`src/rtl/ps2_pkg.sv`:
```
// ps2_pkg: PS/2 frame layout, shared scan-code constants and the frame check
package ps2_pkg;
  localparam int FRAME_BITS = 11;
  localparam logic [3:0] START_BIT = 4'd0;
  localparam logic [3:0] PARITY_BIT = 4'd9;
  localparam logic [3:0] STOP_BIT = 4'd10;
  localparam logic [7:0] BREAK_CODE = 8'hF0;
  localparam logic [7:0] EXT_CODE = 8'hE0;
  // f holds bits 0..9 of a frame (start, data, parity); stop is the live bit-10 sample
  function automatic logic frame_ok(input logic [9:0] f, input logic stop);
    return !f[START_BIT] && stop && (^f[PARITY_BIT:1]);
  endfunction
endpackage

```
`src/rtl/ps2_sync_edge.sv`:
```
// ps2_sync_edge: synchronises the PS/2 pins into clk and produces a registered ps2_clk fall strobe
module ps2_sync_edge #(
  parameter int SYNC_STAGES = 2
) (
  input  logic clk,
  input  logic rst,
  input  logic i_ps2_clk,
  input  logic i_ps2_data,
  output logic o_fall,
  output logic o_bit
);
  logic [SYNC_STAGES-1:0] r_clk_s, r_dat_s;
  logic r_clk_d, r_fall, r_bit;
  // synchroniser chains, previous-clk flop, and fall/data registered together so they stay aligned
  always_ff @(posedge clk or posedge rst) begin
    if (rst) begin
      r_clk_s <= '0;
      r_dat_s <= '0;
      r_clk_d <= 1'b0;
      r_fall <= 1'b0;
      r_bit <= 1'b0;
    end else begin
      r_clk_s <= {r_clk_s[SYNC_STAGES-2:0], i_ps2_clk};
      r_dat_s <= {r_dat_s[SYNC_STAGES-2:0], i_ps2_data};
      r_clk_d <= r_clk_s[SYNC_STAGES-1];
      r_fall <= r_clk_d & ~r_clk_s[SYNC_STAGES-1];
      r_bit <= r_dat_s[SYNC_STAGES-1];
    end
  end
  assign o_fall = r_fall;
  assign o_bit = r_bit;
endmodule

```
`src/rtl/ps2_rx_fifo.sv`:
```
// ps2_rx_fifo: PS/2 device-to-host deframer feeding a small byte FIFO with edge-triggered pop
module ps2_rx_fifo
  import ps2_pkg::*;
#(
  parameter int DEPTH_LOG2 = 3,
  parameter int SYNC_STAGES = 2,
  parameter int TIMEOUT_CYC = 50000
) (
  input  logic       clk,
  input  logic       rst,
  input  logic       ps2_clk,
  input  logic       ps2_data,
  input  logic       nextdata_n,
  output logic [7:0] data,
  output logic       ready,
  output logic       overflow,
  output logic       frame_err
);
  localparam int DEPTH = 2 ** DEPTH_LOG2;
  localparam int TW = $clog2(TIMEOUT_CYC + 1);
  localparam logic [TW-1:0] TO_MAX = TW'(TIMEOUT_CYC);
  logic w_fall, w_bit, w_last, w_ok, w_push, w_empty, w_full, w_pop, w_wr, w_timeout;
  logic [$clog2(FRAME_BITS)-1:0] r_bit_cnt;
  logic [9:0] r_frame;
  logic [TW-1:0] r_to;
  logic [DEPTH_LOG2:0] r_wptr, r_rptr;
  logic [7:0] r_mem [DEPTH];
  logic r_nd_d1, r_overflow, r_frame_err;
  ps2_sync_edge #(.SYNC_STAGES(SYNC_STAGES)) u_sync (
    .clk(clk),
    .rst(rst),
    .i_ps2_clk(ps2_clk),
    .i_ps2_data(ps2_data),
    .o_fall(w_fall),
    .o_bit(w_bit)
  );
  assign w_last = w_fall && (r_bit_cnt == STOP_BIT);
  assign w_ok = frame_ok(r_frame, w_bit);
  assign w_push = w_last & w_ok;
  assign w_timeout = !w_fall && (r_bit_cnt != '0) && (r_to == TO_MAX);
  assign w_empty = (r_wptr == r_rptr);
  assign w_full = (r_wptr[DEPTH_LOG2] != r_rptr[DEPTH_LOG2]) && (r_wptr[DEPTH_LOG2-1:0] == r_rptr[DEPTH_LOG2-1:0]);
  assign w_pop = ~w_empty & ~nextdata_n & r_nd_d1;
  assign w_wr = w_push & (~w_full | w_pop);
  // deframer: shift bits in on each fall, check at bit 10, abandon a stalled frame on timeout
  always_ff @(posedge clk or posedge rst) begin
    if (rst) begin
      r_bit_cnt <= '0;
      r_frame <= '0;
      r_to <= '0;
      r_frame_err <= 1'b0;
    end else begin
      r_frame_err <= (w_last & ~w_ok) | w_timeout;
      if (w_fall) begin
        r_frame <= {w_bit, r_frame[9:1]};
        r_bit_cnt <= (r_bit_cnt == STOP_BIT) ? '0 : r_bit_cnt + 1'b1;
        r_to <= '0;
      end else if (w_timeout) begin
        r_bit_cnt <= '0;
        r_to <= '0;
      end else begin
        r_to <= (r_bit_cnt != '0) ? r_to + 1'b1 : '0;
      end
    end
  end
  // FIFO storage and pointers; a pop in the same cycle frees the slot for a push into a full FIFO
  always_ff @(posedge clk or posedge rst) begin
    if (rst) begin
      r_wptr <= '0;
      r_rptr <= '0;
      r_overflow <= 1'b0;
      r_nd_d1 <= 1'b1;
      for (int i = 0; i < DEPTH; i++) r_mem[i] <= '0;
    end else begin
      r_nd_d1 <= nextdata_n;
      if (w_wr) begin
        r_mem[r_wptr[DEPTH_LOG2-1:0]] <= r_frame[8:1];
        r_wptr <= r_wptr + 1'b1;
      end
      if (w_pop) r_rptr <= r_rptr + 1'b1;
      if (w_push & w_full & ~w_pop) r_overflow <= 1'b1;
    end
  end
  assign data = r_mem[r_rptr[DEPTH_LOG2-1:0]];
  assign ready = ~w_empty;
  assign overflow = r_overflow;
  assign frame_err = r_frame_err;
endmodule

```
`config.mk`:
```
export PLATFORM = asap7
export DESIGN_NAME = ps2_rx_fifo
export DESIGN_NICKNAME = d
export VERILOG_FILES = /design/src/rtl/ps2_pkg.sv /design/src/rtl/ps2_sync_edge.sv /design/src/rtl/ps2_rx_fifo.sv
export SDC_FILE = /design/constraint.sdc
export NUM_CORES = 1
export LEC_CHECK = 0
export BUFFER_PORTS_ARGS = -buffer_cell BUFx2_ASAP7_75t_R
export CAP_MARGIN = 20
export CORE_MARGIN = 2
export CORE_UTILIZATION = 55
export CORNER = TC
export CTS_CLUSTER_SIZE = 25
export DETAILED_ROUTE_END_ITERATION = 10
export PLACE_DENSITY = 0.73
export SLEW_MARGIN = 40
export SYNTH_ARGS = -nofsm -noshare
export SYNTH_HDL_FRONTEND = slang
export SYNTH_SLANG_ARGS = --single-unit
```
`constraint.sdc`:
```
# times in ps, capacitances in fF
create_clock -name clk -period 610 [get_ports clk]
set_input_delay 122 -clock clk [delete_from_list [all_inputs] [get_ports clk]]
set_output_delay 122 -clock clk [all_outputs]
set_load 5 [all_outputs]
```
==> Yosys cells after proc, flatten, opt, wreduce, memory -nomap -nowiden <==
Cells that the tools add are included.
{ "totals": {"regBits": 112, "latch_bits": 0, "ramBits": 0, "rom_bits": 0, "input_bits": 5, "out_inout_bits": 11, "memories": 0} }
{ "classes": {"addsub": 4, "n_mul": 0, "n_div": 0, "order_cmp": 3, "eq_ne": 5, "n_shift": 0, "mux": 12, "bitwise": 18, "reduce_logical": 12} }
{ "ops": {"columns": ["cell", "count"], "rows": [
  ["$bwmux 64", 1],
  ["$mux 16", 3],
  ["$bmux 8 s3", 1],
  ["$demux 8 s3", 1],
  ["$mux 8", 3],
  ["$add 16x1->16 const B", 1],
  ["$eq 16x16->1 const B", 1],
  ["$add 4x1->4 const B", 3],
  ["$mux 4", 3],
  ["$reduce_xor 9->1", 1],
  ["$and 1x1->1", 8],
  ["$ge 4x4->1 const B", 2],
  ["$not 3->4", 2],
  ["$logic_and 1x1->1", 7],
  ["$not 1->1", 6],
  ["$eq 4x4->1", 1],
  ["$eq 4x4->1 const B", 1],
  ["$lt 4x1->1 const B", 1],
  ["$reduce_bool 4->1", 1],
  ["$eq 3x3->1", 1],
  ["$logic_not 1->1", 2],
  ["$or 1x1->1", 2],
  ["$reduce_bool 2->1", 1],
  ["$ne 1x1->1", 1]
]} }

==> Depth between registers and ports, before layout <==
Gate-level depths: netlist of the first run.
{ "logic_depth": {"word_depth": 6, "mapped_depth": 10} }

==> Cells and area by module <==
Synthesis of the first run repeated with hierarchy kept, for this count alone.
{ "unflattened": {"cells_unflattened": 579, "area_unflattened_um2": 86.314} }
{ "by_module_without_submodules": {"columns": ["mod", "instances", "cells_each", "area_per_inst_um2", "seq_area_each_um2"], "rows": [
  ["ps2_rx_fifo", 1, 563, 83.121, 39.803],
  ["ps2_sync_edge", 1, 16, 3.193, 2.654]
]} }

==> Worst setup path before layout of the first run <==
No wires, ideal clock.
{ "synth_path": {"path_type": "flip-flop to output port", "startpoint": "register r_rptr[1]", "endpoint": "output data[7]", "t_arrival_ps": 244.8, "required_time_ps": 488.0, "setup_slack_ps": 243.2, "path_stages_with_launch": 7, "path_buffers": 2, "cell_sequence": "DFFASRHQNx1 > BUFx2 > INVx1 > BUFx2 > OA211x2 > OR3x1 > OA21x2"} }
{ "synth_via": {"elab_chain_cells": 4} }
{ "synth_rtl": {"columns": ["element", "line_no", "rtl"], "rows": [
  ["from (decl)", "ps2_rx_fifo.sv:26", "logic [DEPTH_LOG2:0] r_wptr, r_rptr;"],
  ["from (signal assigned)", "ps2_rx_fifo.sv:80", "if (w_pop) r_rptr <= r_rptr + 1'b1;"],
  ["$not 3->4 (implied by the code)", "ps2_rx_fifo.sv:84", "assign data = r_mem[r_rptr[DEPTH_LOG2-1:0]];"],
  ["$bmux 8 s3", "ps2_rx_fifo.sv:84", null],
  ["$mux 8 (implied by the code) (2 in a row)", "ps2_rx_fifo.sv:84", null],
  ["to (decl)", "ps2_rx_fifo.sv:14", "output logic [7:0] data,"]
]} }
Every way passes these cells. The select of a mux whose other input is x is not followed.

==> Worst setup path after layout of the first run <==
{ "layout_path": {"startpoint": "register r_rptr[1]", "endpoint": "output data[1]"} }
The elaborated chain is that of the path after synthesis.

==> run_results.csv, run 1 <==
group,metric,value,unit
clock_network,cts.sinks,112,
worst_hold_path,hold_start,"u_sync.r_dat_s[1]$_DFF_PP0_",
worst_setup_path,path_cells,"INVx1 > OA211x2 > OR3x1 > OA21x2 > BUFx2",
worst_setup_path,crit_family,"buffers and inverters",
synthesis,syn-instance-count,572,
worst_setup_path,reg2reg_to,"r_mem[50]$_DFFE_PP0P_",
placed_design,io_buffers,15,
clock_network,clk_transition_reported_paths,33,ps
outcome,status,"finished, final reports clean",
timing,final.setup.worst_slack,110,ps
clock_network,holdBufCountCts,0,
timing,maxSlewViolCount,0,
clock_network,post_cts_resized,0,
worst_hold_path,hp-class,"reg2reg",
worst_setup_path,worstRegToRegCells,8,
worst_setup_path,cp_num_buf_inv,2,
worst_setup_path,r2r-start,"r_rptr[0]$_DFFE_PP0P_",
route,drt-pass1-iter-count,3,
worst_hold_path,hold_end,"u_sync.o_bit$_DFF_PP0_",
worst_setup_path,worstSetupStartpointType,"flop",
power,p_leak,67.9,nW
worst_setup_path,cpPeakStageDelay,81,ps
clock_network,cts_setup_buffers,0,
timing,fin_hold_ws,45.9,ps
synthesis,synthDistinctLibCells,25,
timing,rsz0062_at_grt,"false",
clock_network,cts_tree,"done",
route,first_iter_violations,178,
timing,min_period,500,ps
clock_network,cts_buffer_depth,2,
timing,slew_headroom,0.522,
synthesis,synth_top_area_cell,"DFFASRHQNx1",
route,vias_per_cell,6.77,
placed_design,dp_hpwl,1070,µm
floorplanning,fp.dieW,16.5,µm
floorplanning,dieArea,271,µm²
power,power_density,7260,mW/mm²
global_route,grtUsageTotal,0.0703,
timing,fmax,2.00,GHz
timing,setup-tns-final,0,ps
synthesis,ys_top_cells_by_area,"DFFASRHQNx1, NAND2x1, AOI21x1, OA21x2, AND2x2",
timing,final.period_utilization,0.820,
worst_setup_path,cp.arrival,378,ps
placed_design,place_ws,183,ps
global_route,grt-ovfl-total,0,
timing,finalSetupViolations,0,
worst_hold_path,holdPathStages,1,
cells_and_area,instances_no_fill,773,
synthesis,ys_ff_latch,112,
run,drv_cap,0,
route,final_antenna_net_count,0,
timing,hold_viol,0,
placed_design,gp_congestion,0.563,
worst_setup_path,cp.required,488,ps
timing,finClkSkew,6.29,ps
worst_setup_path,path_max_fanout,17,
worst_setup_path,crit_path_end_kind,"output pin",
synthesis,syn-cell-area,85.3,µm²
clock_network,cts_root_buf,"BUFx4",
synthesis,seq_area_frac_synth,0.498,
route,dr_total_vias,5231,
cells_and_area,area_delta_synth_final,10.2,%
worst_setup_path,crit_type,"reg2out",
clock_network,clock_latency,70,ps
synthesis,synthFlopType,"DFFASRHQNx1",
power,power,683,µW
synthesis,ys_async_sr_fraction,1.00,
worst_setup_path,cpMaxStageDelayCell,"DFFASRHQNx1",
clock_network,cts_buffers,9,
synthesis,yosys_warnings,1,
clock_network,ctsHtreeMaxLevel,3,
global_route,grt_max_degree,64,
cells_and_area,diodes,0,
synthesis,synthTopCellsByCount,"DFFASRHQNx1, NAND2x1, INVx1",
route,wirelength,1490,µm
global_route,grt_pass1_wl,2440,µm
global_route,grt_pass1_vias,4934,
cells_and_area,drive_gt1_frac,0.278,
route,drcViolationCount,0,
timing,tightest_slew,153,ps
floorplanning,num_rows,45,
synthesis,synth.top_cell.area_share,0.498,
floorplanning,start_util,0.568,
worst_setup_path,r2r_slack,179,ps
power,ir_drop,2.94,mV
placed_design,dp.cells,758,
route,wire_per_inst,1.93,µm
synthesis,synth.avg_cell_area,0.149,µm²
floorplanning,num_io_pins,16,
synthesis,yosysMostFrequentCell,"DFFASRHQNx1",
floorplanning,core,150,µm²
floorplanning,die-height,16.5,µm
cells_and_area,nets,684,
==> per-layer routing <==
metal | global-route usage | vias up | wire (µm)
M1 | - | 1978 | -
M2 | 0.157 | 2996 | 555
M3 | 0.152 | 238 | 802
M4 | 0.0197 | 19 | 110
M5 | 0.0117 | 0 | 21
M6 | 0 | 0 | 0
M7 | 0 | - | 0
==> worst max path at each step <==
stage                           from  cells past startpoint                     to  slack (ps)
6_report       r_rptr[1]$_DFFE_PP0P_                      5                data[1]         110
5_1_grt        r_rptr[1]$_DFFE_PP0P_                      5                data[1]          97
4_1_cts        r_rptr[1]$_DFFE_PP0P_                      5                data[2]         111
3_5_place_dp   r_rptr[0]$_DFFE_PP0P_                      8  r_mem[51]$_DFFE_PP0P_         183
3_3_place_gp   r_rptr[0]$_DFFE_PP0P_                      8  r_mem[50]$_DFFE_PP0P_         189
2_1_floorplan                    rst                      1      r_nd_d1$_DFF_PP1_          61
==> cell type report <==
type	instances	area [µm²]
fill	794	56.2
tie	112	4.90
multi-input combinational	366	37.6
timing repair buffer	19	1.50
clock buffer	10	1.09
inverter	59	2.61
tap	90	2.62
clock inverter	5	1.22
sequential	112	42.5
==> where the power goes <==
group	switching (mW)	internal (mW)	total [mW]
combinational	0.163	0.149	0.311
sequential	0.0469	0.209	0.256
clock	0.0762	0.0389	0.115
==> sequential cells by signal, indices dropped and copies added, names as in the netlist <==
signal,count
r_mem,64
r_to,16
r_frame,10
r_bit_cnt,4
r_rptr,4
r_wptr,4
u_sync.r_clk_s,2
u_sync.r_dat_s,2
frame_err,1
overflow,1
r_nd_d1,1
u_sync.o_bit,1
u_sync.o_fall,1
u_sync.r_clk_d,1
==> cells in the final DEF (no fill, tap or decap) <==
| cell | n |
|---|---|
| AND5x1 | 6 |
| AO21x1 | 11 |
| BUFx8 | 1 |
| AND5x2 | 2 |
| BUFx6f | 1 |
| AND2x2 | 51 |
| BUFx2 | 15 |
| TIEHIx1 | 112 |
| CKINVDCx6p67 | 2 |
| AOI21x1 | 49 |
| AND4x1 | 7 |
| OA211x2 | 27 |
| XNOR2x2 | 16 |
| BUFx3 | 3 |
| INVx5 | 2 |
| XNOR2x1 | 2 |
| DFFASRHQNx1 | 112 |
| OAI21x1 | 5 |
| NAND2x1 | 75 |
| XOR2x2 | 6 |
| OR3x1 | 19 |
| INVx1 | 58 |
| INVx3 | 1 |
| OA21x2 | 44 |
| NOR2x1 | 9 |
| BUFx4 | 9 |
| CKINVDCx5p33 | 1 |
| OR2x2 | 9 |
| OR5x1 | 2 |
| OR4x1 | 4 |
| AND3x1 | 22 |
==> through the flow <==
step	instance area, µm²	utilization
finish	94.0	0.626
global route	94.0	0.626
CTS	94.0	0.626
detailed placement	91.7	0.610
global placement	91.7	0.610
floorplan	90.2	-
==> cells by family (layout without fill, tap and decap cells) <==
kind of cell / Yosys count / in the layout / share of synthesized area
and+or+nand+nor: 206 / 206 / 0.221
AOI/OAI and AO/OA: 136 / 136 / 0.175
DFF: 112 / 112 / 0.498
buffers and inverters: 93 / 93 / 0.0610
xor gates and xnor gates: 24 / 24 / 0.0455
other: 1 / 112 / 0.000513
No activity file was read; power rests on OpenSTA's default activity.
==> run 2: changes to the inputs <==
- clock period: 610 -> 470 ps (I/O delays scaled with it)
==> run 2 against run 1 <==
  * Global-route usage up 0.070 points
  * Total power up 30%
  * Combinational power up 38%
  * Critical endpoint is now data[7]
  * Clock-buffer cell count unchanged
  * Clock skew down 0.35 ps
  * Wire length up 0.20%
  * Highest routed layer unchanged
  * Hold slack worse by 26 ps
  * Critical path type unchanged
  * Via count up 2.1%
==> run_results.csv, run 2 (synthesis results as in run 1) <==
group,metric,value,unit
global_route,grtUsageTotal,0.0710,
route,wirelength,1490,µm
worst_setup_path,endpoint,"data[7]",
floorplanning,start_util,0.568,
timing,final.period_utilization,0.976,
power,power_density,9420,mW/mm²
floorplanning,dieArea,271,µm²
cells_and_area,final_cell_area,94.5,µm²
placed_design,io_buffers,15,
cells_and_area,area_delta_synth_final,10.8,%
placed_design,gp_congestion,0.554,
clock_network,cts_tree,"done",
clock_network,clock_latency,70,ps
worst_setup_path,critPathLaunch,"r_rptr[0]$_DFFE_PP0P_",
worst_setup_path,cp.required,376,ps
floorplanning,core,150,µm²
worst_setup_path,reg2reg_to,"r_mem[62]$_DFFE_PP0P_",
placed_design,dp_hpwl,1080,µm
global_route,grt_max_degree,61,
timing,min_period,459,ps
worst_setup_path,worstSetupStartpointType,"flop",
worst_setup_path,path_max_fanout,41,
floorplanning,num_rows,45,
cells_and_area,final_cell_mix,"DFFASRHQNx1, TIEHIx1, NAND2x1",
worst_setup_path,crit_type,"reg2out",
power,switching_share,0.421,
cells_and_area,diodes,0,
worst_hold_path,hold_start,"ps2_data",
route,wire_per_inst,1.91,µm
route,first_iter_violations,137,
cells_and_area,regMostFlops,"r_mem",
global_route,grt_pass1_vias,4931,
power,p_sw,375,µW
cells_and_area,top_regs,"r_mem x64, r_to x16, r_frame x10",
timing,maxSlewViolCount,0,
cells_and_area,nets,693,
timing,tightest_slew,160,ps
cells_and_area,drive_gt1_frac,0.291,
clock_network,cts_buffer_depth,2,
placed_design,place_area,92.5,µm²
cells_and_area,largest_reg_flops,64,
power,ir_drop,2.44,mV
clock_network,ctsHtreeMaxLevel,3,
worst_setup_path,cp.arrival,365,ps
timing,fmax,2.18,GHz
timing,finalSetupViolations,0,
timing,setup-tns-final,0,ps
outcome,status,"finished, final reports clean",
clock_network,cts_buffers,9,
floorplanning,die-height,16.5,µm
timing,rsz0062_at_grt,"false",
power,clock_power_share,0.164,
power,p_leak,68.9,nW
clock_network,cts.sinks,112,
clock_network,clk_transition_reported_paths,33,ps
global_route,grt-ovfl-total,0,
floorplanning,num_io_pins,16,
worst_setup_path,worstRegToRegCells,7,
route,drcViolationCount,0,
clock_network,cts_root_buf,"BUFx4",
route,final_antenna_net_count,0,
power,internal_power,515,µW
worst_setup_path,r2r-start,"r_frame[8]$_DFFE_PP0P_",
power,pwr-share-comb,0.483,
timing,slew_headroom,0.499,
run,drv_cap,0,
worst_setup_path,crit_path_end_kind,"output pin",
timing,hold_viol,0,
route,vias_per_cell,6.82,
route,drt-pass1-iter-count,3,
worst_hold_path,hp-class,"in2reg",
power,p_seq_frac,0.354,
global_route,grt_pass1_wl,2480,µm
floorplanning,fp.dieW,16.5,µm
clock_network,cts_setup_buffers,0,
route,dr_total_vias,5342,
timing,finClkSkew,5.94,ps
worst_setup_path,r2r_slack,64,ps
cells_and_area,fillerInstances,775,
## run 2: routing by layer
layer | GRT usage | up-vias | wire length, µm
M7 | 0 | - | 0
M6 | 0 | 0 | 0
M5 | 0.0159 | 0 | 32
M4 | 0.0194 | 34 | 126
M3 | 0.149 | 269 | 786
M2 | 0.160 | 3041 | 548
M1 | - | 1998 | -
## run 2: power by group through the flow
stage	sequential [mW]	combinational [mW]	clock (mW)
after global routing	0.318	0.448	0.156
after CTS	0.315	0.429	0.148
after floorplan	0.306	0.394	0
after detailed placement	0.323	0.429	0
final	0.315	0.430	0.146
after global placement	0.321	0.425	0
## run 2: repair_timing
item / in CTS / in global routing
pin swaps: 0 / 0
hold buffers: 0 / 0
gates resized for setup: 1 / 1
endpoints found under the setup margin: 8 / 7
endpoints found under the hold margin: 0 / 0
## run 2: critical path, cell delays in order (launching register included)
cell         delay, ps
DFFASRHQNx1         76
BUFx3               46
OA211x2             73
AO21x1              23
OA21x2              24
BUFx2               27
## run 2: how the worst min path moves through the flow
| stage | cells past startpoint | slack, ps | end |
|---|---|---|---|
| 2_1_floorplan | 1 | 47 | u_sync.o_bit$_DFF_PP0_ |
| 5_1_grt | 1 | 12 | u_sync.r_clk_s[0]$_DFF_PP0_ |
| 4_1_cts | 1 | 17 | u_sync.r_dat_s[0]$_DFF_PP0_ |
| 6_report | 1 | 19 | u_sync.r_dat_s[0]$_DFF_PP0_ |
| 3_5_place_dp | 1 | 48 | u_sync.r_clk_s[1]$_DFF_PP0_ |
| 3_3_place_gp | 1 | 48 | u_sync.r_dat_s[1]$_DFF_PP0_ |
## run 2: layout make-up
cell class / instances / area (µm²) / area share
repair buffers: 28 / 2.29 / 0.0242
flip-flops and latches: 112 / 42.5 / 0.449
inverters: 59 / 2.64 / 0.0279
clock inverters: 6 / 1.04 / 0.0110
multi-input cells: 366 / 37.6 / 0.398
well taps: 90 / 2.62 / 0.0278
clock buffers: 10 / 0.991 / 0.0105
tie cells: 112 / 4.90 / 0.0518
## run 2: per-stage QoR
step	std cells	utilization	worst slack (ps)	power [mW]	hold WS (ps)
after floorplan	683	-	106	0.700	46.6
after global placement	767	0.616	75.1	0.746	47.7
after detailed placement	767	0.616	66.8	0.752	47.7
after CTS	783	0.629	3.32	0.892	17.3
after global routing	783	0.629	5.34	0.922	12.5
final	783	0.629	11.4	0.890	19.5
==> run 3: changes to the inputs <==
--- a/config.mk
+++ b/config.mk
@@ -8,3 +8,2 @@
 export BUFFER_PORTS_ARGS = -buffer_cell BUFx2_ASAP7_75t_R
-export CAP_MARGIN = 20
 export CORE_MARGIN = 2
--- a/constraint.sdc
+++ b/constraint.sdc
@@ -4,2 +4,2 @@
 set_output_delay 94 -clock clk [all_outputs]
-set_load 5 [all_outputs]
+set_load 1 [all_outputs]
==> run 3 against run 2 <==
  * Combinational power decreased by 7.9%
  * Sequential cell count is the same
  * Worst setup slack improved by 6.3 ps
  * Non-clock buffer count stayed put
  * Clock skew rose by 0.14 ps
  * Die area unchanged
  * Total power decreased by 3.4%
  * Critical path depth did not move
  * Sequential power about the same
  * Critical path type unchanged
  * Cell area decreased by 0.42%
==> run_results.csv, run 3 (synthesis results as in run 1) <==
group,metric,value,unit
outcome,status,"finished, final reports clean",
timing,maxSlewViolCount,0,
global_route,grt_max_degree,55,
route,first_iter_violations,164,
timing,rsz0062_at_grt,"false",
worst_hold_path,hp-class,"in2reg",
floorplanning,die-height,16.5,µm
worst_setup_path,crit_family,"buffers and inverters",
clock_network,cts_buffer_depth,2,
cells_and_area,nets,693,
timing,hold_viol,0,
global_route,grt-ovfl-total,0,
worst_setup_path,path_cells,"BUFx3 > INVx1 > AO21x1 > OA21x2 > BUFx2",
route,dr_total_vias,5383,
cells_and_area,area_delta_synth_final,10.4,%
worst_hold_path,holdPathStages,1,
floorplanning,start_util,0.568,
worst_setup_path,crit_path_end_kind,"output pin",
route,final_antenna_net_count,0,
floorplanning,num_io_pins,16,
route,wire_per_inst,1.94,µm
timing,final.period_utilization,0.962,
global_route,grt-busiest-layer,"M2",
worst_setup_path,crit_type,"reg2out",
global_route,grt_pass1_vias,4795,
clock_network,holdBufCountCts,0,
cells_and_area,seq_area,42.5,µm²
clock_network,clock_latency,69,ps
timing,slew_headroom,0.426,
timing,tightest_slew,184,ps
global_route,use_m2,0.159,
timing,finClkSkew,6.08,ps
worst_setup_path,r2r_slack,66,ps
run,drv_cap,0,
worst_hold_path,hold_end,"u_sync.r_dat_s[0]$_DFF_PP0_",
worst_hold_path,hold_start,"ps2_data",
global_route,grt_pass1_wl,2420,µm
power,p_leak,68.9,nW
cells_and_area,final_cell_mix,"DFFASRHQNx1, TIEHIx1, NAND2x1",
global_route,grt_use_m4,0.0176,
worst_setup_path,r2r-start,"r_frame[8]$_DFFE_PP0P_",
clock_network,cts_buffers,9,
clock_network,cts.sinks,112,
floorplanning,fp.dieW,16.5,µm
floorplanning,core,150,µm²
worst_setup_path,reg2reg_to,"r_mem[53]$_DFFE_PP0P_",
clock_network,cts_tree,"done",
worst_setup_path,worstRegToRegCells,7,
worst_setup_path,cpPeakStageDelay,69,ps
cells_and_area,top_regs,"r_mem x64, r_to x16, r_frame x10",
timing,fmax,2.21,GHz
floorplanning,dieArea,271,µm²
cells_and_area,diodes,0,
worst_setup_path,cp.arrival,358,ps
clock_network,cts_root_buf,"BUFx4",
clock_network,cts_setup_buffers,0,
power,ir_drop,2.83,mV
placed_design,place_area,92.5,µm²
route,vias_per_cell,6.87,
cells_and_area,largest_reg_flops,64,
route,wirelength,1520,µm
route,drcViolationCount,0,
placed_design,dp_hpwl,1080,µm
placed_design,io_buffers,15,
global_route,grt_use_m3,0.150,
timing,finalSetupViolations,0,
route,drt-pass1-iter-count,3,
worst_setup_path,worstSetupStartpointType,"flop",
worst_setup_path,path_max_fanout,42,
cells_and_area,final_cell_area,94.1,µm²
worst_setup_path,cp_num_buf_inv,3,
worst_setup_path,cp.required,376,ps
cells_and_area,drive_gt1_frac,0.289,
timing,setup-tns-final,0,ps
clock_network,clk_transition_reported_paths,33,ps
floorplanning,num_rows,45,
power,power_density,9130,mW/mm²
worst_setup_path,cpMaxStageDelayCell,"DFFASRHQNx1",
cells_and_area,regMostFlops,"r_mem",
cells_and_area,fillerInstances,812,
clock_network,post_cts_resized,0,
global_route,grtUsageTotal,0.0699,
timing,min_period,452,ps
cells_and_area,multi_input_area,37.6,µm²
placed_design,gp_congestion,0.557,
clock_network,ctsHtreeMaxLevel,3,
[run 3: where the power goes]
part	total, mW	switching [mW]	internal (mW)
logic	0.396	0.198	0.198
clock network	0.147	0.0965	0.0504
registers	0.317	0.0452	0.271
total	0.860	0.340	0.520
[run 3: metal layers]
layer	routed length, µm	vias up
M3	810	297
M6	0	0
M4	138	14
M5	18	0
M1	-	1998
M2	553	3074
M7	0	-
[run 3: final cells by class]
type	instances	area share
flip-flops and latches	112	0.451
multi-input cells	366	0.399
well taps	90	0.0279
clock inverters	5	0.00527
repair buffers	28	0.0243
clock buffers	11	0.0124
inverters	59	0.0277
tie cells	112	0.0520
[run 3: worst max path at each step]
| stage | from | endpoint | cells past startpoint |
|---|---|---|---|
| finish | r_rptr[0]$_DFFE_PP0P_ | data[1] | 5 |
| global route | r_rptr[0]$_DFFE_PP0P_ | data[1] | 5 |
| floorplan | r_to[0]$_DFF_PP0_ | r_to[15]$_DFF_PP0_ | 7 |
| CTS | r_rptr[0]$_DFFE_PP0P_ | data[1] | 5 |
| global placement | r_frame[8]$_DFFE_PP0P_ | r_mem[52]$_DFFE_PP0P_ | 7 |
| detailed placement | r_frame[8]$_DFFE_PP0P_ | r_mem[57]$_DFFE_PP0P_ | 7 |
[run 3: metrics by stage]
stage | std cells | setup slack [ps] | utilization | total power [mW] | hold slack (ps)
CTS | 783 | 17.2 | 0.627 | 0.861 | 18.1
global route | 783 | 0.354 | 0.627 | 0.891 | 13.9
global placement | 767 | 76.9 | 0.616 | 0.715 | 47.7
detailed placement | 767 | 71.3 | 0.616 | 0.720 | 47.2
finish | 783 | 17.6 | 0.627 | 0.860 | 19.5
floorplan | 683 | 106 | - | 0.666 | 46.6
[run 3: worst register-to-register path, stage delays in order, from the launching register on]
cell	delay (ps)
DFFASRHQNx1	93
XNOR2x2	43
XNOR2x1	23
XNOR2x2	39
XNOR2x2	45
AND4x1	66
NAND2x1	52
AOI21x1	23
